--- src/rtl/cache_arbiter.sv ---
// cache_arbiter: round-robin arbiter sharing one cache controller between an instruction
// and a data requester, with per-transaction timeout and access/hit statistics.
module cache_arbiter #(
    parameter int TMO = 64
) (
    input  logic        clk,
    input  logic        rst,
    input  logic        rq0_rd,
    input  logic        rq0_wr,
    input  logic [15:0] rq0_addr,
    input  logic [15:0] rq0_wdata,
    output logic [15:0] rq0_rdata,
    output logic        rq0_done,
    output logic        rq0_stall,
    output logic        rq0_err,
    input  logic        rq1_rd,
    input  logic        rq1_wr,
    input  logic [15:0] rq1_addr,
    input  logic [15:0] rq1_wdata,
    output logic [15:0] rq1_rdata,
    output logic        rq1_done,
    output logic        rq1_stall,
    output logic        rq1_err,
    output logic        c_rd,
    output logic        c_wr,
    output logic [15:0] c_addr,
    output logic [15:0] c_wdata,
    input  logic [15:0] c_rdata,
    input  logic        c_done,
    input  logic        c_hit,
    input  logic        c_err,
    output logic [15:0] acc_cnt,
    output logic [15:0] hit_cnt
);
    typedef enum logic [1:0] {IDLE, BUSY, RESP, FAULT} state_t;
    state_t state_q, state_d;
    logic last_q, last_d, gnt_q, gnt_d, err_q, err_d;
    logic cmd_rd_q, cmd_rd_d, cmd_wr_q, cmd_wr_d;
    logic [15:0] cmd_addr_q, cmd_addr_d, cmd_wdata_q, cmd_wdata_d, cnt_q, cnt_d;
    logic [15:0] rdata0_q, rdata0_d, rdata1_q, rdata1_d;
    logic [15:0] acc_cnt_q, acc_cnt_d, hit_cnt_q, hit_cnt_d;
    logic pend0, pend1, sel, g_rd, g_wr, resp0, resp1, fault;
    assign pend0 = rq0_rd | rq0_wr;
    assign pend1 = rq1_rd | rq1_wr;
    // sel=1 grants requester 1; on a tie the one not granted last wins
    assign sel = (pend0 && pend1) ? !last_q : pend1;
    assign g_rd = sel ? rq1_rd : rq0_rd;
    assign g_wr = sel ? rq1_wr : rq0_wr;
    always_comb begin
        state_d     = state_q;
        last_d      = last_q;
        gnt_d       = gnt_q;
        err_d       = err_q;
        cmd_rd_d    = cmd_rd_q;
        cmd_wr_d    = cmd_wr_q;
        cmd_addr_d  = cmd_addr_q;
        cmd_wdata_d = cmd_wdata_q;
        cnt_d       = cnt_q;
        rdata0_d    = rdata0_q;
        rdata1_d    = rdata1_q;
        acc_cnt_d   = acc_cnt_q;
        hit_cnt_d   = hit_cnt_q;
        case (state_q)
            IDLE: if (pend0 || pend1) begin
                gnt_d       = sel;
                last_d      = sel;
                cmd_rd_d    = g_rd;
                cmd_wr_d    = g_wr;
                cmd_addr_d  = sel ? rq1_addr : rq0_addr;
                cmd_wdata_d = sel ? rq1_wdata : rq0_wdata;
                cnt_d       = 16'd1;
                err_d       = g_rd && g_wr;
                state_d     = (g_rd && g_wr) ? RESP : BUSY;
            end
            BUSY: if (c_done) begin
                state_d   = RESP;
                err_d     = c_err;
                rdata0_d  = gnt_q ? rdata0_q : c_rdata;
                rdata1_d  = gnt_q ? c_rdata : rdata1_q;
                acc_cnt_d = acc_cnt_q + 16'd1;
                hit_cnt_d = hit_cnt_q + {15'd0, c_hit};
            end else if (cnt_q == 16'(TMO)) begin
                state_d = FAULT;
            end else begin
                cnt_d = cnt_q + 16'd1;
            end
            RESP:    state_d = IDLE;
            default: state_d = FAULT;
        endcase
    end
    always_ff @(posedge clk) begin
        if (rst) begin
            state_q     <= IDLE;
            last_q      <= 1'b1;
            gnt_q       <= 1'b0;
            err_q       <= 1'b0;
            cmd_rd_q    <= 1'b0;
            cmd_wr_q    <= 1'b0;
            cmd_addr_q  <= '0;
            cmd_wdata_q <= '0;
            cnt_q       <= '0;
            rdata0_q    <= '0;
            rdata1_q    <= '0;
            acc_cnt_q   <= '0;
            hit_cnt_q   <= '0;
        end else begin
            state_q     <= state_d;
            last_q      <= last_d;
            gnt_q       <= gnt_d;
            err_q       <= err_d;
            cmd_rd_q    <= cmd_rd_d;
            cmd_wr_q    <= cmd_wr_d;
            cmd_addr_q  <= cmd_addr_d;
            cmd_wdata_q <= cmd_wdata_d;
            cnt_q       <= cnt_d;
            rdata0_q    <= rdata0_d;
            rdata1_q    <= rdata1_d;
            acc_cnt_q   <= acc_cnt_d;
            hit_cnt_q   <= hit_cnt_d;
        end
    end
    assign resp0     = (state_q == RESP) && !gnt_q;
    assign resp1     = (state_q == RESP) && gnt_q;
    assign fault     = state_q == FAULT;
    assign c_rd      = (state_q == BUSY) && cmd_rd_q;
    assign c_wr      = (state_q == BUSY) && cmd_wr_q;
    assign c_addr    = cmd_addr_q;
    assign c_wdata   = cmd_wdata_q;
    assign rq0_done  = resp0;
    assign rq1_done  = resp1;
    assign rq0_err   = (resp0 && err_q) || fault;
    assign rq1_err   = (resp1 && err_q) || fault;
    // stall is held low while reset is applied so the requesters see a quiet bus
    assign rq0_stall = pend0 && !resp0 && !rst;
    assign rq1_stall = pend1 && !resp1 && !rst;
    assign rq0_rdata = rdata0_q;
    assign rq1_rdata = rdata1_q;
    assign acc_cnt   = acc_cnt_q;
    assign hit_cnt   = hit_cnt_q;
endmodule
--- config.mk ---
export PLATFORM = ihp-sg13g2
export DESIGN_NAME = cache_arbiter
export DESIGN_NICKNAME = d
export VERILOG_FILES = /design/src/rtl/cache_arbiter.sv
export SDC_FILE = /design/constraint.sdc
export NUM_CORES = 1
export LEC_CHECK = 0
export BUFFER_PORTS_ARGS = -buffer_cell sg13g2_buf_2
export CORE_MARGIN = 22
export CORE_UTILIZATION = 57
export CTS_CLUSTER_DIAMETER = 100
export CTS_CLUSTER_SIZE = 7
export DETAILED_ROUTE_END_ITERATION = 10
export PLACE_DENSITY = 0.93
export SLEW_MARGIN = 10
export SYNTH_ARGS = -nofsm -noshare
export SYNTH_HDL_FRONTEND = slang
export SYNTH_SLANG_ARGS = --single-unit
--- constraint.sdc ---
create_clock -name clk -period 2.8 [get_ports clk]
set_input_delay 0.14 -clock clk [delete_from_list [all_inputs] [get_ports clk]]
set_output_delay 0.14 -clock clk [all_outputs]
set_load 0.1 [all_outputs]
After elaboration in Yosys (flattened, before gate mapping)
Cells that the tools add are included.
{"block": "totals", "reg_bits": 119, "latchBits": 0, "ram_bits": 0, "mem_bits_ro": 0, "in_bits": 89, "out_inout_bits": 104, "memories": 0}
{"block": "op_classes", "add_sub_neg": 3, "mul": 0, "div": 0, "n_lt_le_gt_ge": 0, "n_eq_ne": 9, "shifts": 0, "muxes": 17, "bitwise": 3, "n_reduce_logical": 29}
{"cell": "$mux 16", "n": 5}
{"cell": "$add 16x1->16 const B", "n": 2}
{"cell": "$pmux 16 s2", "n": 1}
{"cell": "$add 16x1->16", "n": 1}
{"cell": "$eq 16x7->1 const B", "n": 1}
{"cell": "$logic_and 1x1->1", "n": 12}
{"cell": "$reduce_and 3->1", "n": 3}
{"cell": "$mux 2", "n": 4}
{"cell": "$ne 2x2->1 const B", "n": 4}
{"cell": "$pmux 2 s3", "n": 1}
{"cell": "$reduce_and 2->1", "n": 3}
{"cell": "$logic_not 1->1", "n": 5}
{"cell": "$mux 1", "n": 5}
{"cell": "$eq 2x2->1 const B", "n": 2}
{"cell": "$reduce_and 4->1", "n": 1}
{"cell": "$logic_or 1x1->1", "n": 3}
{"cell": "$ne 3x3->1 const B", "n": 1}
{"cell": "$eq 2x1->1 const B", "n": 1}
{"cell": "$logic_not 2->1", "n": 1}
{"cell": "$or 1x1->1", "n": 2}
{"cell": "$pmux 1 s2", "n": 1}
{"cell": "$reduce_bool 2->1", "n": 1}
{"cell": "$not 1->1", "n": 1}

Longest topological paths before layout
Gate-level depths: netlist of run 1.
{"block": "logic_depth", "word_depth": 8, "ltp_mapped": 8, "ltp_nobuf": 5}

Worst setup path before layout of run 1
Ideal clock, no wire load.
{"block": "synth_timing", "path_type": "reg2out", "from": "register gnt_q", "to": "output port rq1_stall", "t_arrival_ns": 2.096, "required_time_ns": 2.660, "setup_slack_ns": 0.564, "path_stages_with_launch": 5, "path_buffers": 1, "path_cell_list": "dfrbpq_1 buf_1 inv_1 nor3_1 nor3_1"}
{"block": "synth_between", "elab_chain_len": 4}
{"item": "from (decl)", "line_no": "37", "source": "logic last_q, last_d, gnt_q, gnt_d, err_q, err_d;"}
{"item": "from (signal assigned)", "line_no": "109", "source": "gnt_q <= gnt_d;"}
{"item": "$logic_and 1x1->1", "line_no": "123", "source": "assign resp1 = (state_q == RESP) && gnt_q;"}
{"item": "via rq1_done", "line_no": "21", "source": "output logic rq1_done,"}
{"item": "$logic_not 1->1", "line_no": "135", "source": "assign rq1_stall = pend1 && !resp1 && !rst;"}
{"item": "$logic_and 1x1->1 (2 in a row)", "line_no": "135"}
{"item": "to (decl)", "line_no": "22", "source": "output logic rq1_stall,"}
The timed path passes the listed nets, and every way through them passes these cells.

Worst setup path in the final report of run 1
{"block": "layout_timing", "from": "register state_q[0]", "to": "register rdata0_q[11] (netlist: rq0_rdata[11])"}
{"block": "layout_between", "elab_chain_len": 2}
{"item": "from (decl)", "line_no": "36", "source": "state_t state_q, state_d;"}
{"item": "from (signal assigned)", "line_no": "107", "source": "state_q <= state_d;"}
{"item": "$eq 2x1->1", "line_no": "63", "source": "case (state_q)"}
{"item": "$reduce_and 3->1 (no source line)"}
{"item": "to (signal assigned)", "line_no": "116", "source": "rdata0_q <= rdata0_d;"}
{"item": "to (decl)", "line_no": "40", "source": "logic [15:0] rdata0_q, rdata0_d, rdata1_q, rdata1_d;"}
Every way passes these cells.
A chain may end at the register's enable or synchronous reset.

==> impl_metrics.yaml, run 1 <==
drt:
  num_vias: 6146
  routedWlPerCell_um: 29.6
  wl_metal4_mm: 2.83
  drtAntennaViolNets: 0
  drc: 0
  finalWirelength_mm: 30.4
  metal2_length_mm: 16.6
  metal3_length_mm: 11.0
  drt-initial-drc-count: 521
  via_per_inst: 5.98
  dr.pass1.iters: 5
timing:
  setup_violations: 0
  rsz0062_at_grt: "false"
  worst_pin_slew_ns: 0.363
  drv_fanout: 1
  fmax_mhz: 536
  hold_violations: 0
  slew-limit-headroom_pct: 85.5
  slew_viol_final: 0
  fin_skew_ns: 0.0191
  final.period_utilization_pct: 66.6
  final.setup.tns_ns: 0
  finalCriticalPeriod_ns: 1.87
worst_hold_path:
  hp-class: "in -> reg"
status:
  status: "finished, violations left"
  violations: "fanout limit"
clocking:
  cts-root-buf: "buf_4"
  tritoncts: "done"
  clk_pin_slew_ns: 0.04
  clk_latency_ns: 0.43
  cts.path.max_buffers: 3
  cts_resized: 0
  cts.sinks: 119
  cts_max_level: 5
  cts-buffers-inserted: 49
die:
  start_util_pct: 57.4
  io_pins: 193
  die_h_um: 181
  die_area_um2: 32700
  core-area_um2: 18600
  dieWidth_um: 181
  tapcell.inserted: 0
  row_count: 36
logic_synthesis:
  synth_xor_area_share_pct: 5.84
  yosysTopAreaCell: "dfrbpq_1"
  syn_area_um2: 10700
  ys_top_cells_by_area: "dfrbpq_1 55%, nor2_1 8.6%, nand2_1 5.9%"
  synth_top_area_share_pct: 54.5
  synth.avg_cell_area_um2: 16.9
  synth_mux_area_share_pct: 5.43
  synth_comb_area_leader: "simple AND/OR/NAND/NOR gates"
  yosys.area_share.simple_pct: 24.8
  synth_compound_area_share_pct: 5.04
  synthDistinctLibCells: 31
  synthCells: 633
  ys.warnings.count: 1
  synth-seq-cells: 119
  ys_seq_area_share_pct: 54.5
critical_path:
  worstSetupPathType: "reg -> reg"
  cp-start-kind: "flop"
  critPathBufInv: 4
  end_kind: "flop"
  critPathMostFrequentCell: "buf_1"
  arrival_ns: 2.14
  path_cells: "buf_1 > nand3b_1 > buf_1 > nor2_1 > buf_1 > buf_1 > nand2_1 > a21oi_1"
  worstPathRequired_ns: 3.08
  critPathMaxStageDelay_ns: 0.27
  rrSetupSlack_ns: 0.93
  critical_path.max_fanout: 8
  critPathTopFamily: "buffers and inverters"
  slowest_stage: "buf_1"
grt:
  antenna_found_initial: 0
  grt_start_max_net_pins: 17
  grt_pass1_wl_mm: 44.8
  groute.usage.overall_pct: 12.2
  grt_pass1_vias: 5819
  overflow: 0
place:
  placed_area_um2: 13200
  hpwl_mm: 19.1
  globalplace.congestion: 0.593
  numPortBuffers: 192
cells_and_area:
  n_antenna_cell: 0
  area_delta_synth_final_pct: 36.3
  drive_gt1_share_pct: 23.8
  num-fill-cells: 686
  fin_area_um2: 14600
  nets: 1110
pwr:
  p_int_mw: 3.56
  p_seq_share_pct: 51.5
  peakVddDrop_v: 0.00390
  switching_share_pct: 26.7
  p_clk_share_pct: 29.4
  power_density_nw_per_um2: 334
  leakagePower_nw: 366
  p_switching_mw: 1.30
  p_comb_share_pct: 19.1
run:
  cap_violations: 0
-- flip-flops by register name, indices dropped and copies added (netlist names) --
register,flops
c_addr,16
state_q,2
cnt_q,16
acc_cnt,16
cmd_wr_q,1
cmd_rd_q,1
gnt_q,1
rq0_rdata,16
rq1_rdata,16
err_q,1
last_q,1
c_wdata,16
hit_cnt,16
-- power by group through the flow --
stage	combinational (mW)	clock, mW	sequential, mW
floorplan	0.331	0	2.86
finish	0.927	1.43	2.51
CTS	0.908	1.40	2.51
global route	0.981	1.50	2.51
global placement	0.857	0	2.52
detailed placement	0.872	0	2.53
-- synth_stat cells, drive strengths merged --
cell	n
xor2	25
or2	1
o21ai	10
mux2	32
buf	44
and4	4
a21o	1
nor4	12
nand3b	1
or4	3
nand2b	2
xnor2	18
dfrbpq	119
nand3	15
nand4	11
tiehi	1
nand2	87
a21oi	45
nor3	48
nor2	127
and2	7
a22oi	2
inv	14
nor2b	1
or3	3
-- final timing paths --
check / from / cells after the start / end
max: state_q[0] / 8 / rq0_rdata[11]
min: rq1_wdata[4] / 4 / c_wdata[4]
max reg2reg: state_q[0] / 8 / rq0_rdata[11]
min reg2reg: cmd_wr_q / 2 / cmd_wr_q
-- repair_timing --
item / CTS / global route
setup buffers: 0 / 0
hold buffers: 25 / 1
endpoints found under the hold margin: 40 / 1
-- per-stage QoR --
stage               std cells  hold WS [ns]  setup WS [ns]  util (%)  total power, mW
global route             1028      0.000888          0.847      78.2             4.99
global placement          944         0.282           1.29      71.1             3.38
finish                   1028       0.00779          0.934      78.2             4.86
detailed placement        944         0.284           1.14      71.1             3.40
floorplan                 751         0.246          0.564         -             3.19
CTS                      1027      0.000836           1.03      78.1             4.81
-- area by class of cell --
type | instances | area, µm² | share of cell area [%]
multi-input cells | 455 | 4400 | 30.2
clock inverters | 9 | 49.0 | 0.336
flip-flops and latches | 119 | 5830 | 40.0
inverters | 14 | 76.2 | 0.523
repair buffers | 263 | 2490 | 17.1
clock buffers | 49 | 856 | 5.88
tie cells | 119 | 864 | 5.93
-- kinds of logic after synthesis --
group           count (synthesis)
simple gates                  322
flops                         119
compound gates                 58
buf+inv                        58
xor+xnor                       43
mux                            32
other cells                     1
-- tightest hold or removal path, delay by kind of cell --
family | cells | cell delay, ns
buffers and inverters | 1 | 0.06
muxes | 1 | 0.11
and+or+nand+nor | 2 | 0.09
-- per-layer routing --
layer | up-vias | global-route usage (%) | share of wire, %
Metal2 | 2905 | 35.4 | 55
Metal1 | 2857 | - | -
Metal3 | 381 | 15.2 | 36
Metal5 | - | 0 | 0.062
Metal4 | 3 | 0.932 | 9.3
-- placed cells by master (no fill, tap or decap), types with 11 or more instances in the layout --
master         Yosys  layout
a21oi_1           44      44
buf_1             33      45
buf_2              7     192
buf_4              2      33
buf_8              2      16
dfrbpq_1         119     119
dlygate4sd3_1      0      26
inv_1             14      23
mux2_1            32      32
nand2_1           87      87
nand3_1           15      15
nand4_1           11      11
nor2_1           126     126
nor3_1            48      48
tiehi              1     119
xnor2_1           18      18
xor2_1            25      25
Note: power is estimated with default switching activity, not from simulation.
==> inputs of run 2 (changes only) <==
--- a/config.mk
+++ b/config.mk
@@ -7,11 +7,11 @@
 export LEC_CHECK = 0
 export BUFFER_PORTS_ARGS = -buffer_cell sg13g2_buf_2
 export CORE_MARGIN = 22
-export CORE_UTILIZATION = 57
+export CORE_UTILIZATION = 48
 export CTS_CLUSTER_DIAMETER = 100
 export CTS_CLUSTER_SIZE = 7
 export DETAILED_ROUTE_END_ITERATION = 10
-export PLACE_DENSITY = 0.93
+export PLACE_DENSITY = 0.84
 export SLEW_MARGIN = 10
 export SYNTH_ARGS = -nofsm -noshare
 export SYNTH_HDL_FRONTEND = slang
==> constraint.sdc (replaced) <==
create_clock -name clk -period 1.7 [get_ports clk]
set_input_delay 0.085 -clock clk [delete_from_list [all_inputs] [get_ports clk]]
set_output_delay 0.085 -clock clk [all_outputs]
set_load 0.1 [all_outputs]
==> impl_metrics.yaml, run 2 (synthesis gave the netlist of run 1 again) <==
critical_path:
  critical_path.max_fanout: 8
  end_kind: "flop"
  critPathTopFamily: "buffers and inverters"
  slowest_stage: "dlygate4sd3_1"
  critPathMaxStageDelay_ns: 0.39
  cp-start-kind: "flop"
  worstPathRequired_ns: 1.94
  path_cells: "o21ai_1 > nand2b_1 > buf_1 > mux2_1 > dlygate4sd3_1 > nor2_1 > nor3_1"
  worstSetupPathType: "reg -> reg"
  arrival_ns: 1.79
  critPathBufInv: 2
clocking:
  cts-root-buf: "buf_8"
  cts.sinks: 119
  clk_latency_ns: 0.36
  cts-buffers-inserted: 49
  tritoncts: "done"
  clk_pin_slew_ns: 0.03
  cts.path.max_buffers: 3
  cts_max_level: 5
die:
  row_count: 39
  die_h_um: 193
  io_pins: 193
  core-area_um2: 21900
  die_area_um2: 37300
  start_util_pct: 48.7
  dieWidth_um: 193
  tapcell.inserted: 0
drt:
  drtAntennaViolNets: 0
  drc: 0
  num_vias: 5620
  via_per_inst: 5.40
  routedWlPerCell_um: 26.9
  finalWirelength_mm: 28.0
  drt-initial-drc-count: 439
  dr.pass1.iters: 4
cells_and_area:
  area_delta_synth_final_pct: 43.8
  n_antenna_cell: 0
  drive_gt1_share_pct: 24.1
  layout.cells.non_filler: 1041
  nets: 1123
  mostFrequentLayoutCell: "buf_2"
  layout_common_cells: "195 x buf_2, 126 x nor2_1, 119 x dfrbpq_1, 119 x tiehi, 87 x nand2_1"
status:
  status: "finished, violations left"
  violations: "fanout limit"
pwr:
  power_density_nw_per_um2: 627
  peakVddDrop_v: 0.00492
  leakagePower_nw: 528
  p_total_mw: 9.63
timing:
  drv_fanout: 1
  fin_skew_ns: 0.0131
  hold_ws_ns: 0.0158
  rsz0062_at_grt: "false"
  final.period_utilization_pct: 91.6
  final.setup.tns_ns: 0
  worst_pin_slew_ns: 0.321
  slew-limit-headroom_pct: 87.2
  fmax_mhz: 642
  slew_viol_final: 0
  setup_violations: 0
  hold_violations: 0
  finalCriticalPeriod_ns: 1.56
place:
  dp_cells: 950
  hpwl_mm: 19.3
  globalplace.congestion: 0.566
  numPortBuffers: 192
grt:
  overflow: 0
  grt_pass1_wl_mm: 41.9
  grt_start_max_net_pins: 17
  antenna_found_initial: 0
  grt_pass1_vias: 5681
  groute.usage.overall_pct: 10.0
worst_hold_path:
  hp-class: "in -> reg"
run:
  cap_violations: 0
[run 2: timing repair]
action	in CTS	in global routing
setup buffers	0	3
hold endpoints to repair	44	0
resized for setup	0	0
endpoints found under the setup margin	0	1
hold buffers	30	0
[run 2: path summary, 6_finish.rpt]
path / start / end / slack, ns / cells past startpoint
worst max register to register: last_q / c_addr[6] / 0.14 / 7
worst min-delay path: rq1_wdata[10] / c_wdata[10] / 0.02 / 4
worst max-delay path: last_q / c_addr[6] / 0.14 / 7
worst min register to register: rq1_rdata[8] / rq1_rdata[8] / 0.30 / 2
[run 2: cell type report]
class | count | area [µm²]
clock inverter | 9 | 49.0
tie | 119 | 864
clock buffer | 49 | 1500
multi-input combinational | 455 | 4410
timing repair buffer | 276 | 2640
inverter | 14 | 76.2
fill | 987 | 6570
sequential | 119 | 5830
[run 2: power breakdown]
part / switching (mW) / internal, mW
clock network: 1.15 / 2.80
registers: 0.0821 / 4.06
logic: 1.11 / 0.432
[run 2: layer usage]
| metal | vias to the layer above | track usage [%] | wire length [µm] |
|---|---|---|---|
| Metal1 | 2895 | - | - |
| Metal2 | 2568 | 29.2 | 16800 |
| Metal3 | 155 | 12.8 | 10200 |
| Metal4 | 2 | 0.171 | 1010 |
| Metal5 | - | 0 | 3 |
[run 2: worst register-to-register path: cells and delay by family, from the launching register on]
kind                   cells  stage delay (ns)
buffers and inverters      2             0.64
AND/OR/NAND/NOR            3             0.27
flip-flops                 1             0.24
multiplexers               1             0.22
AO/OA/AOI/OAI              1             0.07
[run 2: stage by stage]
| step | utilization (%) | instance area (µm²) | setup slack (ns) |
|---|---|---|---|
| floorplan | - | 11600 | 0.106 |
| global placement | 60.6 | 13300 | 0.242 |
| finish | 70.1 | 15400 | 0.143 |
| CTS | 69.9 | 15300 | 0.181 |
| global route | 70.1 | 15400 | 0.0313 |
| detailed placement | 60.6 | 13300 | 0.199 |
==> inputs of run 3 (changes only) <==
--- a/config.mk
+++ b/config.mk
@@ -5,7 +5,7 @@
 export SDC_FILE = /design/constraint.sdc
 export NUM_CORES = 1
 export LEC_CHECK = 0
-export BUFFER_PORTS_ARGS = -buffer_cell sg13g2_buf_2
+export BUFFER_PORTS_ARGS = -buffer_cell sg13g2_buf_4
 export CORE_MARGIN = 22
 export CORE_UTILIZATION = 48
 export CTS_CLUSTER_DIAMETER = 100
==> impl_metrics.yaml, run 3 (synthesis gave the netlist of run 1 again) <==
die:
  core-area_um2: 21900
  row_count: 39
  io_pins: 193
  dieWidth_um: 193
  die_h_um: 193
  tapcell.inserted: 0
  die_area_um2: 37300
  start_util_pct: 48.7
timing:
  hold_violations: 0
  hold_ws_ns: 0.0152
  slew-limit-headroom_pct: 86.4
  postLayoutSetupSlackWorst_ns: 0.104
  rsz0062_at_grt: "false"
  worst_pin_slew_ns: 0.340
  fin_skew_ns: 0.0137
  final.setup.tns_ns: 0
  final.period_utilization_pct: 93.9
  fmax_mhz: 627
  setup_violations: 0
  drv_fanout: 1
  finalCriticalPeriod_ns: 1.60
  slew_viol_final: 0
pwr:
  leakagePower_nw: 497
  power_density_nw_per_um2: 594
  peakVddDrop_v: 0.00718
status:
  violations: "fanout limit"
  status: "finished, violations left"
cells_and_area:
  num-fill-cells: 870
  regArea_um2: 5830
  n_antenna_cell: 0
  drive_gt1_share_pct: 24.6
  area_delta_synth_final_pct: 54.2
  layout_common_cells: "192 x buf_4, 125 x nor2_1, 119 x dfrbpq_1, 119 x tiehi, 87 x nand2_1"
  multi_input_area_um2: 4410
  fin_area_um2: 16500
  post-route-util_pct: 75.1
  nets: 1124
  mostFrequentLayoutCell: "buf_4"
grt:
  overflow: 0
  antenna_found_initial: 0
  grt_util_metal4_pct: 0.281
  grt_pass1_vias: 5640
  top_usage_layer: "Metal2"
  grt_pass1_wl_mm: 42.8
  groute.usage.overall_pct: 10.4
  grt_use_metal3_pct: 13.1
  grt_start_max_net_pins: 17
  metal2_usage_pct: 30.4
critical_path:
  worstPathRequired_ns: 1.93
  end_kind: "flop"
  critical_path.max_fanout: 8
  cp-start-kind: "flop"
  arrival_ns: 1.83
  worstSetupPathType: "reg -> reg"
clocking:
  clk_pin_slew_ns: 0.02
  cts_setup_buffers: 0
  cts.sinks: 119
  cts_max_level: 5
  cts-root-buf: "buf_8"
  tritoncts: "done"
  clk_latency_ns: 0.37
  cts.path.max_buffers: 3
  cts-buffers-inserted: 49
drt:
  drt-initial-drc-count: 375
  routedWlPerCell_um: 27.9
  via_per_inst: 5.43
  dr.pass1.iters: 5
  finalWirelength_mm: 29.1
  num_vias: 5657
  drtAntennaViolNets: 0
  drc: 0
place:
  place_worst_setup_slack_ns: 0.262
  hpwl_mm: 20.4
  globalplace.congestion: 0.563
  placed_area_um2: 14400
  numPortBuffers: 192
worst_hold_path:
  hp-class: "in -> reg"
run:
  cap_violations: 0
-- run 3: cell types whose count changed in the layout (fill, tap and decap cells not counted), sizes merged --
cell	change
buf	-3
dlygate4sd3	+4
-- run 3: metrics by stage --
stage	power, mW	instances
3_5_place_dp	5.77	950
4_1_cts	9.74	1038
3_3_place_gp	5.74	950
6_report	9.80	1042
5_1_grt	10.1	1042
2_1_floorplan	5.26	751
-- run 3: layout make-up --
class                           instances  area share (%)
Tie cell                              119            5.24
Inverter                               14           0.462
Sequential cell                       119            35.4
Timing Repair Buffer                  277            22.7
Multi-Input combinational cell        455            26.8
Clock inverter                          9           0.297
Clock buffer                           49            9.13
-- run 3: repair_timing --
| action | 4_1_cts | 5_1_grt |
|---|---|---|
| endpoints found under the hold margin | 45 | 2 |
| gates resized for setup | 0 | 1 |
| hold buffers | 30 | 4 |
| endpoints found under the setup margin | 0 | 1 |
-- run 3: path summary, 6_finish.rpt --
path,to,from,cells after the start,slack [ns]
worst min register to register,rq0_rdata[8],rq0_rdata[8],2,0.31
worst max-delay path,c_addr[3],last_q,8,0.10
worst min-delay path,c_wdata[11],rq0_wdata[11],4,0.02
worst max register to register,c_addr[3],last_q,8,0.10
-- run 3: layer usage --
metal / part of all wire [%] / wire length (µm) / up-vias
Metal3: 36 / 10400 / 176
Metal2: 60 / 17500 / 2581
Metal1: - / - / 2896
Metal4: 4.0 / 1170 / 4
Metal5: 0.079 / 23 / -
-- run 3: where the power goes --
group / internal (mW) / switching (mW)
sequential: 4.06 / 0.0908
clock: 2.80 / 1.16
combinational: 0.571 / 1.11
total: 7.43 / 2.37
-- run 3: critical path, stage by stage (launching register included) --
cell and delay (ns):
dfrbpq_1 0.22, o21ai_1 0.07, nand2b_1 0.24, buf_8 0.16
buf_2 0.13, mux2_1 0.15, dlygate4sd3_1 0.37, nor2_1 0.04
nor3_1 0.09
